`src/rtl/pdp_fetch_decode_if.sv`:
```
`timescale 1ns/1ps
`default_nettype none
// +--------------------------------------------------------------------------+
// | pdp_fetch_decode_pkg / pdp_fetch_decode_if                               |
// | Decoded-instruction types plus the bus bundle between the PDP-8 fetch/   |
// | decode unit, its instruction memory and the execution unit.              |
// |   master : fetch/decode unit (drives memory requests and decoded flags)  |
// |   slave  : memory + execution unit (drives stall, PC_value, rd_data)     |
// | Revision: 1.0 - initial release                                          |
// +--------------------------------------------------------------------------+
package pdp_fetch_decode_pkg;

  // The PDP-8 instruction word format fixes the operand address at 12 bits.
  localparam int PDP_ADDR_W = 12;

  typedef struct packed {
    logic                  and_op;
    logic                  tad;
    logic                  isz;
    logic                  dca;
    logic                  jms;
    logic                  jmp;
    logic [PDP_ADDR_W-1:0] mem_inst_addr;
  } pdp_mem_opcode_s;

  typedef struct packed {
    logic nop;
    logic iac;
    logic ral;
    logic rtl;
    logic rar;
    logic rtr;
    logic cml;
    logic cma;
    logic cia;
    logic cll;
    logic cla1;
    logic cla_cll;
    logic hlt;
    logic osr;
    logic skp;
    logic snl;
    logic szl;
    logic sza;
    logic sna;
    logic sma;
    logic spa;
    logic cla2;
  } pdp_op7_opcode_s;

endpackage

interface pdp_fetch_decode_if #(
  parameter int ADDR_WIDTH = 12,
  parameter int DATA_WIDTH = 12
);
  import pdp_fetch_decode_pkg::*;

  // execution-unit handshake
  logic                  stall;
  logic [ADDR_WIDTH-1:0] PC_value;
  // memory read port
  logic                  ifu_rd_req;
  logic [ADDR_WIDTH-1:0] ifu_rd_addr;
  logic [DATA_WIDTH-1:0] ifu_rd_data;
  // memory write port
  logic                  ifu_wr_req;
  logic [ADDR_WIDTH-1:0] ifu_wr_addr;
  logic [DATA_WIDTH-1:0] ifu_wr_data;
  // decoded instruction
  logic [ADDR_WIDTH-1:0] base_addr;
  pdp_mem_opcode_s       pdp_mem_opcode;
  pdp_op7_opcode_s       pdp_op7_opcode;
  logic                  halted;

  modport master (
    input  stall, PC_value, ifu_rd_data,
    output ifu_rd_req, ifu_rd_addr, ifu_wr_req, ifu_wr_addr, ifu_wr_data,
    output base_addr, pdp_mem_opcode, pdp_op7_opcode, halted
  );

  modport slave (
    output stall, PC_value, ifu_rd_data,
    input  ifu_rd_req, ifu_rd_addr, ifu_wr_req, ifu_wr_addr, ifu_wr_data,
    input  base_addr, pdp_mem_opcode, pdp_op7_opcode, halted
  );

endinterface
`default_nettype wire

```
`src/rtl/pdp_fetch_decode.sv`:
```
`timescale 1ns/1ps
`default_nettype none
// +--------------------------------------------------------------------------+
// | pdp_fetch_decode                                                         |
// | PDP-8 instruction fetch and decode unit. Fetches the word at PC, resolves|
// | current-page / page-zero and indirect addressing, decodes it into one-hot|
// | flags and holds them until the execution unit has consumed them.         |
// | Ports:                                                                   |
// |   clk    - rising-edge clock                                             |
// |   reset  - asynchronous, active-high reset                               |
// |   bus    - pdp_fetch_decode_if.master (memory rd/wr ports, stall,        |
// |            PC_value, base_addr, decoded flags, halted)                   |
// | Build option: define AUTO_INDEX_EN for auto-index (0010-0017) support.   |
// | Revision: 1.0 - initial release                                          |
// +--------------------------------------------------------------------------+
module pdp_fetch_decode
  import pdp_fetch_decode_pkg::*;
#(
  parameter int                    ADDR_WIDTH    = 12,
  parameter int                    DATA_WIDTH    = 12,
  parameter logic [ADDR_WIDTH-1:0] START_ADDRESS = 12'o0200
) (
  input  wire logic             clk,
  input  wire logic             reset,
  pdp_fetch_decode_if.master    bus
);

  localparam logic [DATA_WIDTH-1:0] HLT_CODE = 12'o7402;

  typedef enum logic [3:0] {
    IDLE      = 4'd0,
    FETCH_REQ = 4'd1,
    FETCH_RCV = 4'd2,
    DECODE    = 4'd3,
    IND_REQ   = 4'd4,
    IND_RCV   = 4'd5,
    AUTOINC   = 4'd6,
    ISSUE     = 4'd7,
    WAIT_EXEC = 4'd8,
    HALT      = 4'd9
  } state_t;

  state_t                state;
  logic [ADDR_WIDTH-1:0] pc;
  logic [DATA_WIDTH-1:0] ir;
  logic                  hlt_pending;
  logic                  rd_req;
  logic [ADDR_WIDTH-1:0] rd_addr;
  logic [ADDR_WIDTH-1:0] base_addr;
  pdp_mem_opcode_s       mem_op;
  pdp_op7_opcode_s       op7;
  logic                  halted;

  logic [ADDR_WIDTH-1:0] ea_dir;
  logic [ADDR_WIDTH-1:0] ptr;

  // Direct effective address: IR[7] selects the current page, else page zero.
  assign ea_dir = ir[7] ? {pc[ADDR_WIDTH-1:7], ir[6:0]}
                        : {{(ADDR_WIDTH-7){1'b0}}, ir[6:0]};
  assign ptr    = bus.ifu_rd_data[ADDR_WIDTH-1:0];

  function automatic pdp_mem_opcode_s dec_mem(input logic [2:0] op,
                                              input logic [ADDR_WIDTH-1:0] addr);
    pdp_mem_opcode_s m;
    m = '0;
    case (op)
      3'd0:    m.and_op = 1'b1;
      3'd1:    m.tad    = 1'b1;
      3'd2:    m.isz    = 1'b1;
      3'd3:    m.dca    = 1'b1;
      3'd4:    m.jms    = 1'b1;
      default: m.jmp    = 1'b1;
    endcase
    m.mem_inst_addr = addr;
    return m;
  endfunction

  // Opcodes 6 (IOT) and 7 share this path; anything without an exact match,
  // including every IOT, decodes as NOP.
  function automatic pdp_op7_opcode_s dec_op7(input logic [DATA_WIDTH-1:0] w);
    pdp_op7_opcode_s o;
    o = '0;
    case (w)
      12'o7001: o.iac     = 1'b1;
      12'o7004: o.ral     = 1'b1;
      12'o7006: o.rtl     = 1'b1;
      12'o7010: o.rar     = 1'b1;
      12'o7012: o.rtr     = 1'b1;
      12'o7020: o.cml     = 1'b1;
      12'o7040: o.cma     = 1'b1;
      12'o7041: o.cia     = 1'b1;
      12'o7100: o.cll     = 1'b1;
      12'o7200: o.cla1    = 1'b1;
      12'o7300: o.cla_cll = 1'b1;
      12'o7402: o.hlt     = 1'b1;
      12'o7404: o.osr     = 1'b1;
      12'o7410: o.skp     = 1'b1;
      12'o7420: o.snl     = 1'b1;
      12'o7430: o.szl     = 1'b1;
      12'o7440: o.sza     = 1'b1;
      12'o7450: o.sna     = 1'b1;
      12'o7500: o.sma     = 1'b1;
      12'o7510: o.spa     = 1'b1;
      12'o7600: o.cla2    = 1'b1;
      default:  o.nop     = 1'b1;
    endcase
    return o;
  endfunction

`ifdef AUTO_INDEX_EN
  logic                  wr_req;
  logic [ADDR_WIDTH-1:0] wr_addr;
  logic [DATA_WIDTH-1:0] wr_data;
  logic                  auto_loc;

  // Indirect through 0010-0017: the pointer address still sits on rd_addr.
  assign auto_loc = (rd_addr[ADDR_WIDTH-1:3] == (ADDR_WIDTH-3)'(1));
`endif

  always_ff @(posedge clk or posedge reset) begin
    if (reset) begin
      state       <= IDLE;
      pc          <= START_ADDRESS;
      ir          <= '0;
      hlt_pending <= 1'b0;
      rd_req      <= 1'b0;
      rd_addr     <= '0;
      base_addr   <= '0;
      mem_op      <= '0;
      op7         <= '0;
      halted      <= 1'b0;
`ifdef AUTO_INDEX_EN
      wr_req      <= 1'b0;
      wr_addr     <= '0;
      wr_data     <= '0;
`endif
    end else begin
      case (state)
        IDLE: begin
          rd_req  <= 1'b1;
          rd_addr <= pc;
          state   <= FETCH_REQ;
        end
        FETCH_REQ: begin
          rd_req <= 1'b0;
          state  <= FETCH_RCV;
        end
        FETCH_RCV: begin
          ir    <= bus.ifu_rd_data;
          state <= DECODE;
        end
        DECODE: begin
          base_addr   <= pc;
          hlt_pending <= (ir == HLT_CODE);
          if (ir[11:9] < 3'd6) begin
            if (ir[8]) begin
              rd_req  <= 1'b1;
              rd_addr <= ea_dir;
              state   <= IND_REQ;
            end else begin
              mem_op <= dec_mem(ir[11:9], ea_dir);
              state  <= ISSUE;
            end
          end else begin
            op7   <= dec_op7(ir);
            state <= ISSUE;
          end
        end
        IND_REQ: begin
          rd_req <= 1'b0;
          state  <= IND_RCV;
        end
        IND_RCV: begin
`ifdef AUTO_INDEX_EN
          if (auto_loc) begin
            wr_req  <= 1'b1;
            wr_addr <= rd_addr;
            wr_data <= bus.ifu_rd_data + DATA_WIDTH'(1);
            state   <= AUTOINC;
          end else
`endif
          begin
            mem_op <= dec_mem(ir[11:9], ptr);
            state  <= ISSUE;
          end
        end
`ifdef AUTO_INDEX_EN
        AUTOINC: begin
          // The incremented pointer being written back is the effective address.
          wr_req <= 1'b0;
          mem_op <= dec_mem(ir[11:9], wr_data[ADDR_WIDTH-1:0]);
          state  <= ISSUE;
        end
`endif
        ISSUE: begin
          if (bus.stall) begin
            state <= WAIT_EXEC;
          end
        end
        WAIT_EXEC: begin
          if (!bus.stall) begin
            pc     <= bus.PC_value;
            mem_op <= '0;
            op7    <= '0;
            if (hlt_pending) begin
              halted <= 1'b1;
              state  <= HALT;
            end else begin
              rd_req  <= 1'b1;
              rd_addr <= bus.PC_value;
              state   <= FETCH_REQ;
            end
          end
        end
        HALT: begin
          state <= HALT;
        end
        default: begin
          state <= IDLE;
        end
      endcase
    end
  end

  assign bus.ifu_rd_req     = rd_req;
  assign bus.ifu_rd_addr    = rd_addr;
  assign bus.base_addr      = base_addr;
  assign bus.pdp_mem_opcode = mem_op;
  assign bus.pdp_op7_opcode = op7;
  assign bus.halted         = halted;

`ifdef AUTO_INDEX_EN
  assign bus.ifu_wr_req  = wr_req;
  assign bus.ifu_wr_addr = wr_addr;
  assign bus.ifu_wr_data = wr_data;
`else
  assign bus.ifu_wr_req  = 1'b0;
  assign bus.ifu_wr_addr = '0;
  assign bus.ifu_wr_data = '0;
`endif

endmodule
`default_nettype wire
```
`src/flat_wrapper.sv`:
```
// flat-port wrapper written by rule: the top's interface ports become plain ports
module pdp_fetch_decode_flat import pdp_fetch_decode_pkg::*;
#(
  parameter int                    ADDR_WIDTH    = 12,
  parameter int                    DATA_WIDTH    = 12,
  parameter logic [ADDR_WIDTH-1:0] START_ADDRESS = 12'o0200
)
  (clk, reset, bus_stall, bus_PC_value, bus_ifu_rd_data, bus_ifu_rd_req, bus_ifu_rd_addr, bus_ifu_wr_req, bus_ifu_wr_addr, bus_ifu_wr_data, bus_base_addr, bus_pdp_mem_opcode, bus_pdp_op7_opcode, bus_halted);
  pdp_fetch_decode_if #(.ADDR_WIDTH(ADDR_WIDTH), .DATA_WIDTH(DATA_WIDTH)) bus_i ();
  input  wire logic clk;
  input  wire logic reset;
  input wire logic [$bits(bus_i.stall)-1:0] bus_stall;
  input wire logic [$bits(bus_i.PC_value)-1:0] bus_PC_value;
  input wire logic [$bits(bus_i.ifu_rd_data)-1:0] bus_ifu_rd_data;
  output wire logic [$bits(bus_i.ifu_rd_req)-1:0] bus_ifu_rd_req;
  output wire logic [$bits(bus_i.ifu_rd_addr)-1:0] bus_ifu_rd_addr;
  output wire logic [$bits(bus_i.ifu_wr_req)-1:0] bus_ifu_wr_req;
  output wire logic [$bits(bus_i.ifu_wr_addr)-1:0] bus_ifu_wr_addr;
  output wire logic [$bits(bus_i.ifu_wr_data)-1:0] bus_ifu_wr_data;
  output wire logic [$bits(bus_i.base_addr)-1:0] bus_base_addr;
  output wire logic [$bits(bus_i.pdp_mem_opcode)-1:0] bus_pdp_mem_opcode;
  output wire logic [$bits(bus_i.pdp_op7_opcode)-1:0] bus_pdp_op7_opcode;
  output wire logic [$bits(bus_i.halted)-1:0] bus_halted;
  assign bus_i.stall = bus_stall;
  assign bus_i.PC_value = bus_PC_value;
  assign bus_i.ifu_rd_data = bus_ifu_rd_data;
  assign bus_ifu_rd_req = bus_i.ifu_rd_req;
  assign bus_ifu_rd_addr = bus_i.ifu_rd_addr;
  assign bus_ifu_wr_req = bus_i.ifu_wr_req;
  assign bus_ifu_wr_addr = bus_i.ifu_wr_addr;
  assign bus_ifu_wr_data = bus_i.ifu_wr_data;
  assign bus_base_addr = bus_i.base_addr;
  assign bus_pdp_mem_opcode = bus_i.pdp_mem_opcode;
  assign bus_pdp_op7_opcode = bus_i.pdp_op7_opcode;
  assign bus_halted = bus_i.halted;
  pdp_fetch_decode #(.ADDR_WIDTH(ADDR_WIDTH), .DATA_WIDTH(DATA_WIDTH), .START_ADDRESS(START_ADDRESS)) u_core (.clk(clk), .reset(reset), .bus(bus_i));
endmodule
```
`config.mk`:
```
export PLATFORM = asap7
export DESIGN_NAME = pdp_fetch_decode_flat
export DESIGN_NICKNAME = d
export VERILOG_FILES = /design/src/rtl/pdp_fetch_decode_if.sv /design/src/rtl/pdp_fetch_decode.sv /design/src/flat_wrapper.sv
export SDC_FILE = /design/constraint.sdc
export NUM_CORES = 1
export LEC_CHECK = 0
export BUFFER_PORTS_ARGS = -buffer_cell BUFx2_ASAP7_75t_R
export CORE_UTILIZATION = 46
export CORNER = TC
export CTS_CLUSTER_DIAMETER = 20
export DETAILED_ROUTE_END_ITERATION = 10
export HOLD_SLACK_MARGIN = 15.0
export PLACE_DENSITY = 0.7
export SLEW_MARGIN = 30
export SYNTH_ARGS = -nofsm -noshare
export SYNTH_HDL_FRONTEND = slang
export SYNTH_SLANG_ARGS = --single-unit
```
`constraint.sdc`:
```
# times in ps, capacitances in fF
create_clock -name clk -period 520 [get_ports clk]
set_input_delay 78 -clock clk [delete_from_list [all_inputs] [get_ports clk]]
set_output_delay 78 -clock clk [all_outputs]
set_load 1 [all_outputs]
```
* Word-level counts from Yosys, hierarchy flattened
Index checks and enable logic that the tools add are counted.
Cells by class: $lt $le $gt $ge 1, eq/ne operators 40, multiplexer cells 52, bitwise gates (word level) 1, reduce and logical (&&, ||, !) cells 16
Operators by type and width (number):
- $eq 12x12->1 const B | 21
- $mux 12 | 5
- $mux 18 | 3
- $pmux 18 s3 | 1
- $mux 22 | 2
- $pmux 22 s2 | 1
- $pmux 12 s3 | 1
- $pmux 4 s9 | 1
- $mux 1 | 32
- $reduce_or 21->1 | 1
- $eq 4x3->1 const B | 3
- $mux 4 | 3
- $ne 2x2->1 const B | 5
- $reduce_and 5->1 | 2
- $eq 4x2->1 const B | 2
- $eq 4x4->1 const B | 2
- $eq 3x2->1 const B | 2
- $reduce_and 3->1 | 2
- $reduce_bool 3->1 | 2
- $reduce_or 5->1 | 1
- $eq 4x1->1 const B | 1
- $logic_not 4->1 | 1
- $mux 2 | 2
- $ne 2x1->1 const B | 2
- 11 further kinds | 12
Storage, ports and cells: bits in registers 95, input bits 27, output and inout bits 91, word-level logic and storage cells 147

* Logic depth before layout (Yosys ltp)
Gate-level depths: netlist of the first run.
depth in word-level cells 6, mapped depth 10, mapped depth without buffers 6

* Worst setup path after synthesis of the first run
OpenSTA, ideal clock, no wires.
path type register to register, start point register u_core.state[0], end point register u_core.mem_op, in the netlist u_core.bus.pdp_mem_opcode[12], library setup time 26.9 ps, data arrival time 294.7 ps, data required time 493.1 ps, path slack 198.3 ps, stages on the path, launching flop included 10, buffers on the path 3, period minus slack after synthesis 321.7 ps, path through DFFASRHQNx1 -> INVx2 -> AND4x1 -> BUFx6f -> NAND2x1 -> AO221x1 -> BUFx3 -> BUFx4f -> OR4x1 -> OAI21x1
On the way: cells in the longest elaborated chain, start to end 3, elaborated cells on any way between the ends 9, those cells by class eq/ne: 6; mux: 1; reduce/logical: 2
Ends and longest elaborated chain:
- start: declaration | RTL line pdp_fetch_decode.sv:43 | state_t state;
- start signal: assignment | RTL line pdp_fetch_decode.sv:122 | state <= IDLE;
- start signal: assignment | RTL line pdp_fetch_decode.sv:142 | state <= FETCH_REQ;
- start signal: assignment | RTL line pdp_fetch_decode.sv:146 | state <= FETCH_RCV;
- $eq 4x2->1, or another cell as far along | RTL line pdp_fetch_decode.sv:138 | case (state)
- $ne 2x2->1 (no source line), or another cell as far along
- $reduce_and 4->1 (no source line)
- end signal: assignment | RTL line pdp_fetch_decode.sv:161 | mem_op <= dec_mem(ir[11:9], ea_dir);
- end signal: assignment | RTL line pdp_fetch_decode.sv:183 | mem_op <= dec_mem(ir[11:9], ptr);
- end: declaration | RTL line pdp_fetch_decode.sv:50 | pdp_mem_opcode_s mem_op;
Several ways; a longest one is shown, not always the timed one. A chain may end at the register's enable or synchronous reset.

* Final worst setup path of the first run
start point register u_core.state[1], end point register u_core.rd_addr[8], in the netlist u_core.bus.ifu_rd_addr[8]
On the way: cells in the longest elaborated chain, start to end 3, elaborated cells on any way between the ends 10, those cells by class eq/ne: 6; mux: 1; reduce/logical: 3
Ends and longest elaborated chain:
- $eq 4x4->1, or another cell as far along | RTL line pdp_fetch_decode.sv:138
- $ne 2x2->1 (no source line), or another cell as far along
- $reduce_and 5->1 (no source line)
- end signal: assignment | RTL line pdp_fetch_decode.sv:141 | rd_addr <= pc;
- end signal: assignment | RTL line pdp_fetch_decode.sv:158 | rd_addr <= ea_dir;
- end signal: assignment | RTL line pdp_fetch_decode.sv:210 | rd_addr <= bus.PC_value;
- end: declaration | RTL line pdp_fetch_decode.sv:48 | logic [ADDR_WIDTH-1:0] rd_addr;
Several ways; a longest one is shown, not always the timed one.

==> summary.txt, run 1 <==
Clock transition at the registers of the reported paths -> 29 ps
Clock tree root driver cell -> BUFx4
Post-DP Area -> 84.2 µm²
Number of global-route vias before repair -> 4940
Dpl cells -> 765
CTS Buf Count -> 9
Slew @ Worst Pin -> 204 ps
Slew Viols, Final -> 0
Pin count of the biggest net entering global routing -> 67
Post-synthesis adder-cell area fraction -> 0%
Commonest cells post-synth -> 95 x DFFASRHQNx1, 88 x INVx1, 62 x OA21x2
Crit start category -> register
Sequential fraction of the synthesis area -> 48.8%
Routed Antenna Nets -> 0
RSZ-0062 raised after global routing -> no
Post-synthesis simple-gate area fraction -> 12.5%
Fmax -> 2340 MHz
Clock sink total -> 95
Layout Nets -> 711
Final hold vios -> 0
Synth top area share -> 48.8%
Final instance area -> 86.1 µm²
Area fraction in compound gates after synthesis -> 25.8%
Clock Latency Late Sink -> 67 ps
Core Area -> 157 µm²
Setup violators final -> 0
Rows -> 46
Status -> complete, no violations
# port buffers -> 92
Total number of H-tree levels -> 3
Routed wire length -> 1610 µm
Gp weighted congestion -> 0.549
I/O pin cnt -> 118
Crit path max fanout -> 13
Peak VDD IR -> 3070 µV
TritonRoute pass-1 iters -> 3
Residual DRC -> 0
Clock buffer depth -> 2
Synthesized flop and latch total -> 95
GR Util All Layers -> 9.26%
Via density -> 6.94
Number of DRC markers in iteration 0 -> 132
CTS tree -> built
Top cells by area, synth -> DFFASRHQNx1 49%, OA21x2 8.6%, INVx1 5.2%
Period utilisation layout -> 82.0%
Avg Cell Area, Syn -> 0.143 µm²
Main synth FF type -> DFFASRHQNx1
Crit path DAT -> 477 ps
Setup TNS -> 0 ps
Syn Inst Count -> 515
Layout area overhead -> 16.6%
Starting Density -> 47.1%
Distinct cells, synth -> 39
Post-synthesis xor/xnor area fraction -> 0.869%
Hold WC Path Type -> input pin to register
Grt ovf -> 0
Largest area contributor in the netlist -> DFFASRHQNx1
Yosys warnings -> 1
Hold_buf cts -> 0
Share of layout cells above drive strength 1 -> 30.5%
Asr flop ratio synth -> 100%
Max-slew headroom -> 36.2%
Most frequent cell after synthesis -> DFFASRHQNx1
Avg WL per Cell -> 2.06 µm
Max-cap viol count -> 0
CP Data Required Time -> 571 ps
Die extent in x -> 14.7 µm
Setup bufs post-CTS -> 0
Post-route minimum period -> 426 ps
Die height -> 14.7 µm
Cell Pwr Density -> 12700 nW/µm²
WS Path Type -> register to register
Pleak -> 57.8 nW
Largest family of logic cells by synthesized area -> compound AO/OA/AOI/OAI gates
Fin cells -> 781
Post-synthesis instance area -> 73.9 µm²
ANT cells -> 0
CP endpoint kind -> register
Detailed Place HPWL -> 1210 µm
Clk_skew -> 4.55 ps
Vias -> 5419
Fin Hold WS -> 30.7 ps
Filler cells -> 879
First-pass GRT wire length -> 2520 µm
Total die area -> 215 µm²
Fin util -> 54.9%
# resized after CTS -> 0
[worst paths after layout]
kind	startpoint	end	depth (start not counted)	slack, ps
worst max-delay path	u_core.state[1]	u_core.bus.ifu_rd_addr[8]	6	94
worst min-delay path	bus_PC_value[9]	u_core.pc[9]	2	31
worst max register to register	u_core.state[1]	u_core.bus.ifu_rd_addr[8]	6	94
worst min register to register	u_core.bus.halted	u_core.bus.halted	1	55
max in group asynchronous	reset	u_core.bus.ifu_rd_req	3	330
min in group asynchronous	reset	u_core.bus.pdp_op7_opcode[3]	2	52
[layer usage]
metal	wire, µm	GRT usage [%]	vias up
M4	165	3.15	89
M2	585	21.4	2995
M3	779	17.8	392
M6	0	0	0
M1	-	-	1943
M5	76	3.22	0
M7	0	0	-
[power by group]
group / total, mW / leakage [nW] / internal [mW] / switching [mW]
Clock: 0.128 / 2.21 / 0.0525 / 0.0757
Combinational: 0.558 / 38.9 / 0.271 / 0.287
Sequential: 0.409 / 16.7 / 0.332 / 0.0769
[cell families (layout without fill, tap and decap cells)]
family,count (synthesis),count (layout)
xor gates and xnor gates,4,4
DFF,95,95
AOI/OAI and AO/OA,168,168
buffers and inverters,148,204
and+or+nand+nor,98,98
other,2,120
[state kept, by name (all words and copies together), names as in the netlist]
register,cells
u_core.bus.pdp_op7_opcode,22
u_core.bus.pdp_mem_opcode,18
u_core.bus.base_addr,12
u_core.bus.ifu_rd_addr,12
u_core.ir,12
u_core.pc,12
u_core.state,4
u_core.bus.halted,1
u_core.bus.ifu_rd_req,1
u_core.hlt_pending,1
[placed cells by master (no fill, tap or decap), types with 6 or more instances in the layout]
cell,n
AND2x2,11
AND3x1,7
AND4x1,12
AO21x1,33
AO221x1,18
AO32x1,6
AOI21x1,10
AOI22x1,7
BUFx2,92
BUFx4,9
DFFASRHQNx1,95
INVx1,87
NAND2x1,30
OA211x2,7
OA21x2,62
OAI21x1,9
OAI22x1,12
OR3x1,9
OR4x1,10
TIEHIx1,95
TIELOx1,25
[cell type report]
type	instances	area (µm²)	share of cell area, %
sequential	95	36.0	41.8
multi-input combinational	270	28.9	33.6
timing repair buffer	97	7.14	8.29
tie	120	5.25	6.09
tap	92	2.68	3.11
clock inverter	5	0.656	0.762
inverter	91	4.16	4.82
clock buffer	11	1.33	1.54
[metrics by stage]
| stage | power (mW) | setup WS, ps |
|---|---|---|
| floorplan | 0.882 | 79.6 |
| global placement | 0.963 | 111 |
| detailed placement | 0.972 | 103 |
| CTS | 1.10 | 98.5 |
| global route | 1.14 | 83.4 |
| finish | 1.10 | 93.5 |
[critical path, cell delays in order, from the launching register on]
cell and delay (ps):
DFFASRHQNx1 104, INVx8 23, AND5x1 81, AOI221x1 55
NAND3x1 81, AO221x1 42, OA21x2 22
Note: power is estimated with default switching activity, not from simulation.
==> inputs of run 2 (changes only) <==
- clock period: 520 -> 440 ps (I/O delays scaled with it)
==> summary.txt, run 2 (synthesis gave the netlist of run 1 again) <==
Vias -> 5502
RR Startpoint -> u_core.state[0]
Clock tree root driver cell -> BUFx4
Setup TNS -> 0 ps
Post-DP Area -> 84.7 µm²
Setup violators final -> 0
Hold WC Path Type -> input pin to register
Status -> complete, no violations
Via density -> 6.96
TritonRoute pass-1 iters -> 4
Max reg flops -> 22
Setup bufs post-CTS -> 0
Max-slew headroom -> 64.9%
Share of layout cells above drive strength 1 -> 31.4%
Fin util -> 55.7%
Final instance area -> 87.4 µm²
Pleak -> 60.2 nW
Peak VDD IR -> 3320 µV
Total number of H-tree levels -> 3
Residual DRC -> 0
Crit path DAT -> 454 ps
Fmax -> 2460 MHz
Layout area overhead -> 18.3%
First-pass GRT wire length -> 2530 µm
DP Worst Slack -> 41.2 ps
Clock transition at the registers of the reported paths -> 26 ps
Routed Antenna Nets -> 0
Cell Pwr Density -> 15000 nW/µm²
# port buffers -> 92
Post-route minimum period -> 406 ps
Total die area -> 215 µm²
I/O pin cnt -> 118
Crit path to -> u_core.bus.ifu_rd_addr[3]
Slew @ Worst Pin -> 112 ps
Gp weighted congestion -> 0.569
Max-cap viol count -> 0
FF-to-FF End -> u_core.bus.ifu_rd_addr[3]
CP endpoint kind -> register
Critical Path Max Stage Delay -> 104 ps
Clock sink total -> 95
CTS tree -> built
CTS Buf Count -> 9
Commonest non-fill, non-tap cells in the layout -> 95 x BUFx2, 95 x DFFASRHQNx1, 95 x TIEHIx1, 87 x INVx1, 62 x OA21x2
CP Cell Sequence -> INVx2, AND5x1, AOI221x1, AND3x2, OA211x2, AOI21x1
Worst Setup SP -> u_core.state[0]
Number of global-route vias before repair -> 4973
Layout Nets -> 721
Slew Viols, Final -> 0
Die extent in x -> 14.7 µm
Final hold vios -> 0
WS Path Type -> register to register
R2R Setup Slk -> 34 ps
CP Data Required Time -> 487 ps
Core Area -> 157 µm²
GR Util All Layers -> 9.35%
Clock Latency Late Sink -> 66 ps
Routed wire length -> 1620 µm
Crit path max fanout -> 14
Avg WL per Cell -> 2.05 µm
R2R depth -> 6
Final Worst Setup Slack -> 33.8 ps
Grt ovf -> 0
Number of DRC markers in iteration 0 -> 149
Power consumption -> 1.31 mW
Clk_skew -> 4.41 ps
Clock buffer depth -> 2
Rows -> 46
ANT cells -> 0
Slowest cell on crit path -> DFFASRHQNx1
Starting Density -> 47.1%
RSZ-0062 raised after global routing -> no
Crit start category -> register
Period utilisation layout -> 92.3%
Die height -> 14.7 µm
Detailed Place HPWL -> 1230 µm
Pin count of the biggest net entering global routing -> 67
[run 2: changes by cell type in the layout (fill, tap and decap cells not counted), moves of 2 or more]
cell	before	now
BUFx10	2	4
BUFx16f	0	2
BUFx2	92	95
BUFx3	5	10
[run 2: cell type report]
type | count | area [µm²]
Fill cell | 838 | 69.5
Sequential cell | 95 | 36.0
Multi-Input combinational cell | 270 | 28.9
Timing Repair Buffer | 107 | 8.51
Tie cell | 120 | 5.25
Inverter | 91 | 4.16
Tap cell | 92 | 2.68
Clock buffer | 14 | 1.81
Clock inverter | 1 | 0.0729
[run 2: what timing repair did]
action | in CTS | in global routing
gates resized for setup | 0 | 0
hold buffers | 0 | 2
hold endpoints to repair | 0 | 4
setup endpoints to repair | 0 | 0
[run 2: report_power, final]
group | total, mW | internal [mW] | switching (mW)
sequential | 0.488 | 0.393 | 0.0944
combinational | 0.666 | 0.329 | 0.337
clock | 0.159 | 0.0779 | 0.0808
[run 2: metal layers]
metal	GRT usage [%]	routed length, µm	part of all wire [%]
M6	0	0	0
M2	21.4	568	35
M3	18.1	790	49
M7	0	0	0
M5	4.15	90	5.6
M4	2.40	171	11
[run 2: worst min path at each step]
stage | depth (start not counted) | startpoint | to | slack, ps
finish | 2 | bus_ifu_rd_data[11] | u_core.ir[11] | 21
global route | 2 | bus_PC_value[4] | u_core.pc[4] | 16
CTS | 2 | bus_ifu_rd_data[11] | u_core.ir[11] | 19
detailed placement | 1 | u_core.bus.halted | u_core.bus.halted | 57
global placement | 1 | u_core.bus.halted | u_core.bus.halted | 56
floorplan | 1 | u_core.bus.halted | u_core.bus.halted | 54
[run 2: worst max-delay path, delay by kind of cell (launching register included)]
family          cells  cell delay (ps)
compound gates      3              116
buf+inv             1               37
flops               1              104
simple gates        2              128
[run 2: stage by stage]
stage               instances  hold slack [ps]
global placement          771             55.9
floorplan                 633             53.8
global route              790             15.8
CTS                       786             19.4
finish                    790             20.6
detailed placement        771             57.2
==> inputs of run 3 (changes only) <==
- PLACE_DENSITY: 0.7 -> 0.77
- clock period: 440 -> 480 ps (I/O delays scaled with it)
==> summary.txt, run 3 (synthesis gave the netlist of run 1 again) <==
Status -> complete, no violations
Starting Density -> 47.1%
Number of DRC markers in iteration 0 -> 219
Vias -> 5452
R2R Setup Slk -> 64 ps
Final Worst Setup Slack -> 63.7 ps
WS Path Type -> register to register
RSZ-0062 raised after global routing -> no
Final hold vios -> 0
Crit path max fanout -> 18
Commonest non-fill, non-tap cells in the layout -> 95 x DFFASRHQNx1, 95 x TIEHIx1, 94 x BUFx2, 87 x INVx1, 62 x OA21x2
Setup bufs post-CTS -> 0
TritonRoute pass-1 iters -> 7
Via density -> 6.95
Slew Viols, Final -> 0
CTS tree -> built
Share of layout cells above drive strength 1 -> 30.9%
Peak VDD IR -> 3200 µV
Fin util -> 55.3%
Avg WL per Cell -> 2.01 µm
Layout area overhead -> 17.5%
CP Cell Sequence -> INVx1, AND4x1, NOR2x1, AO221x1, OR5x1, OAI21x1
Post-route minimum period -> 416 ps
Setup TNS -> 0 ps
Layout Nets -> 715
Buffer and inverter count on the worst path -> 1
Setup violators final -> 0
ANT cells -> 0
Hold WC Path Type -> input pin to async pin
R2R depth -> 6
Max-slew headroom -> 40.2%
DP Worst Slack -> 70.6 ps
CP endpoint kind -> register
Worst Setup SP -> u_core.state[2]
Pin count of the biggest net entering global routing -> 68
FF-to-FF End -> u_core.bus.pdp_mem_opcode[14]
Routed wire length -> 1580 µm
GR Util All Layers -> 8.98%
Pleak -> 59.2 nW
Routed Antenna Nets -> 0
Clock sink total -> 95
Die height -> 14.7 µm
Die extent in x -> 14.7 µm
Total number of H-tree levels -> 3
Total die area -> 215 µm²
Crit. path cell count -> 6
Grt ovf -> 0
Crit start category -> register
Crit path DAT -> 463 ps
Critical Path Max Stage Delay -> 102 ps
Clk_skew -> 5.02 ps
Detailed Place HPWL -> 1220 µm
Number of global-route vias before repair -> 4836
Clock Latency Late Sink -> 66 ps
Rows -> 46
Fmax -> 2400 MHz
Slowest cell on crit path -> DFFASRHQNx1
Clock buffer depth -> 2
Max reg flops -> 22
Residual DRC -> 0
CP Data Required Time -> 527 ps
I/O pin cnt -> 118
Slew @ Worst Pin -> 192 ps
Max-cap viol count -> 0
Core Area -> 157 µm²
RR Startpoint -> u_core.state[2]
Crit path to -> u_core.bus.pdp_mem_opcode[14]
Clock tree root driver cell -> BUFx4
Cell Pwr Density -> 13800 nW/µm²
Crit-path leading delay family -> simple AND/OR/NAND/NOR gates
Period utilisation layout -> 86.7%
# resized after CTS -> 0
First-pass GRT wire length -> 2440 µm
Gp weighted congestion -> 0.541
Clock transition at the registers of the reported paths -> 29 ps
# port buffers -> 92
CTS Buf Count -> 9
-- run 3: changes by cell type in the layout (fill, tap and decap cells not counted), sizes merged --
cell / delta
BUF: -7
INV: +2
-- run 3: worst min-delay path by stage --
stage	from	to	slack (ps)	cells after the start
floorplan	u_core.bus.halted	u_core.bus.halted	54	1
global placement	u_core.bus.pdp_op7_opcode[9]	u_core.bus.pdp_op7_opcode[9]	57	1
detailed placement	u_core.bus.pdp_op7_opcode[10]	u_core.bus.pdp_op7_opcode[10]	57	1
CTS	bus_PC_value[8]	u_core.pc[8]	24	2
global route	bus_PC_value[8]	u_core.pc[8]	22	2
finish	reset	u_core.bus.base_addr[5]	24	3
-- run 3: per-stage QoR --
step / cell area (µm²) / power [mW] / std cells / hold WS [ps]
final: 86.8 / 1.19 / 785 / 24.3
after global routing: 86.8 / 1.24 / 785 / 21.9
after CTS: 86.1 / 1.19 / 782 / 24.4
after detailed placement: 84.2 / 1.05 / 766 / 57.2
after global placement: 84.2 / 1.04 / 766 / 56.8
after floorplan: 79.0 / 0.955 / 633 / 53.8
-- run 3: timing repair --
item                                    4_1_cts  5_1_grt
hold endpoints to repair                      0       13
endpoints found under the setup margin        0        0
hold buffers                                  0        1
-- run 3: where the power goes --
group          total [mW]  internal, mW  switching (mW)
Clock               0.142        0.0635          0.0788
Sequential          0.446         0.360          0.0862
Combinational       0.606         0.295           0.311
Total                1.19         0.719           0.476
-- run 3: layout make-up --
class / instances / area (µm²)
clock buffer: 13 / 1.57
clock inverter: 3 / 0.277
fill: 824 / 70.1
inverter: 91 / 4.16
multi-input combinational: 270 / 28.9
sequential: 95 / 36.0
tap: 92 / 2.68
tie: 120 / 5.25
timing repair buffer: 101 / 7.95
-- run 3: metal layers --
| layer | wire [µm] | GRT usage, % |
|---|---|---|
| M2 | 528 | 20.2 |
| M3 | 772 | 17.7 |
| M4 | 193 | 2.31 |
| M5 | 81 | 3.82 |
| M6 | 0 | 0 |
| M7 | 0 | 0 |
-- run 3: worst register-to-register path: cells and delay by family (launching register included) --
kind,cells,stage delay (ps)
AOI/OAI and AO/OA,2,83
and+or+nand+nor,3,164
buffers and inverters,1,47
DFF,1,102
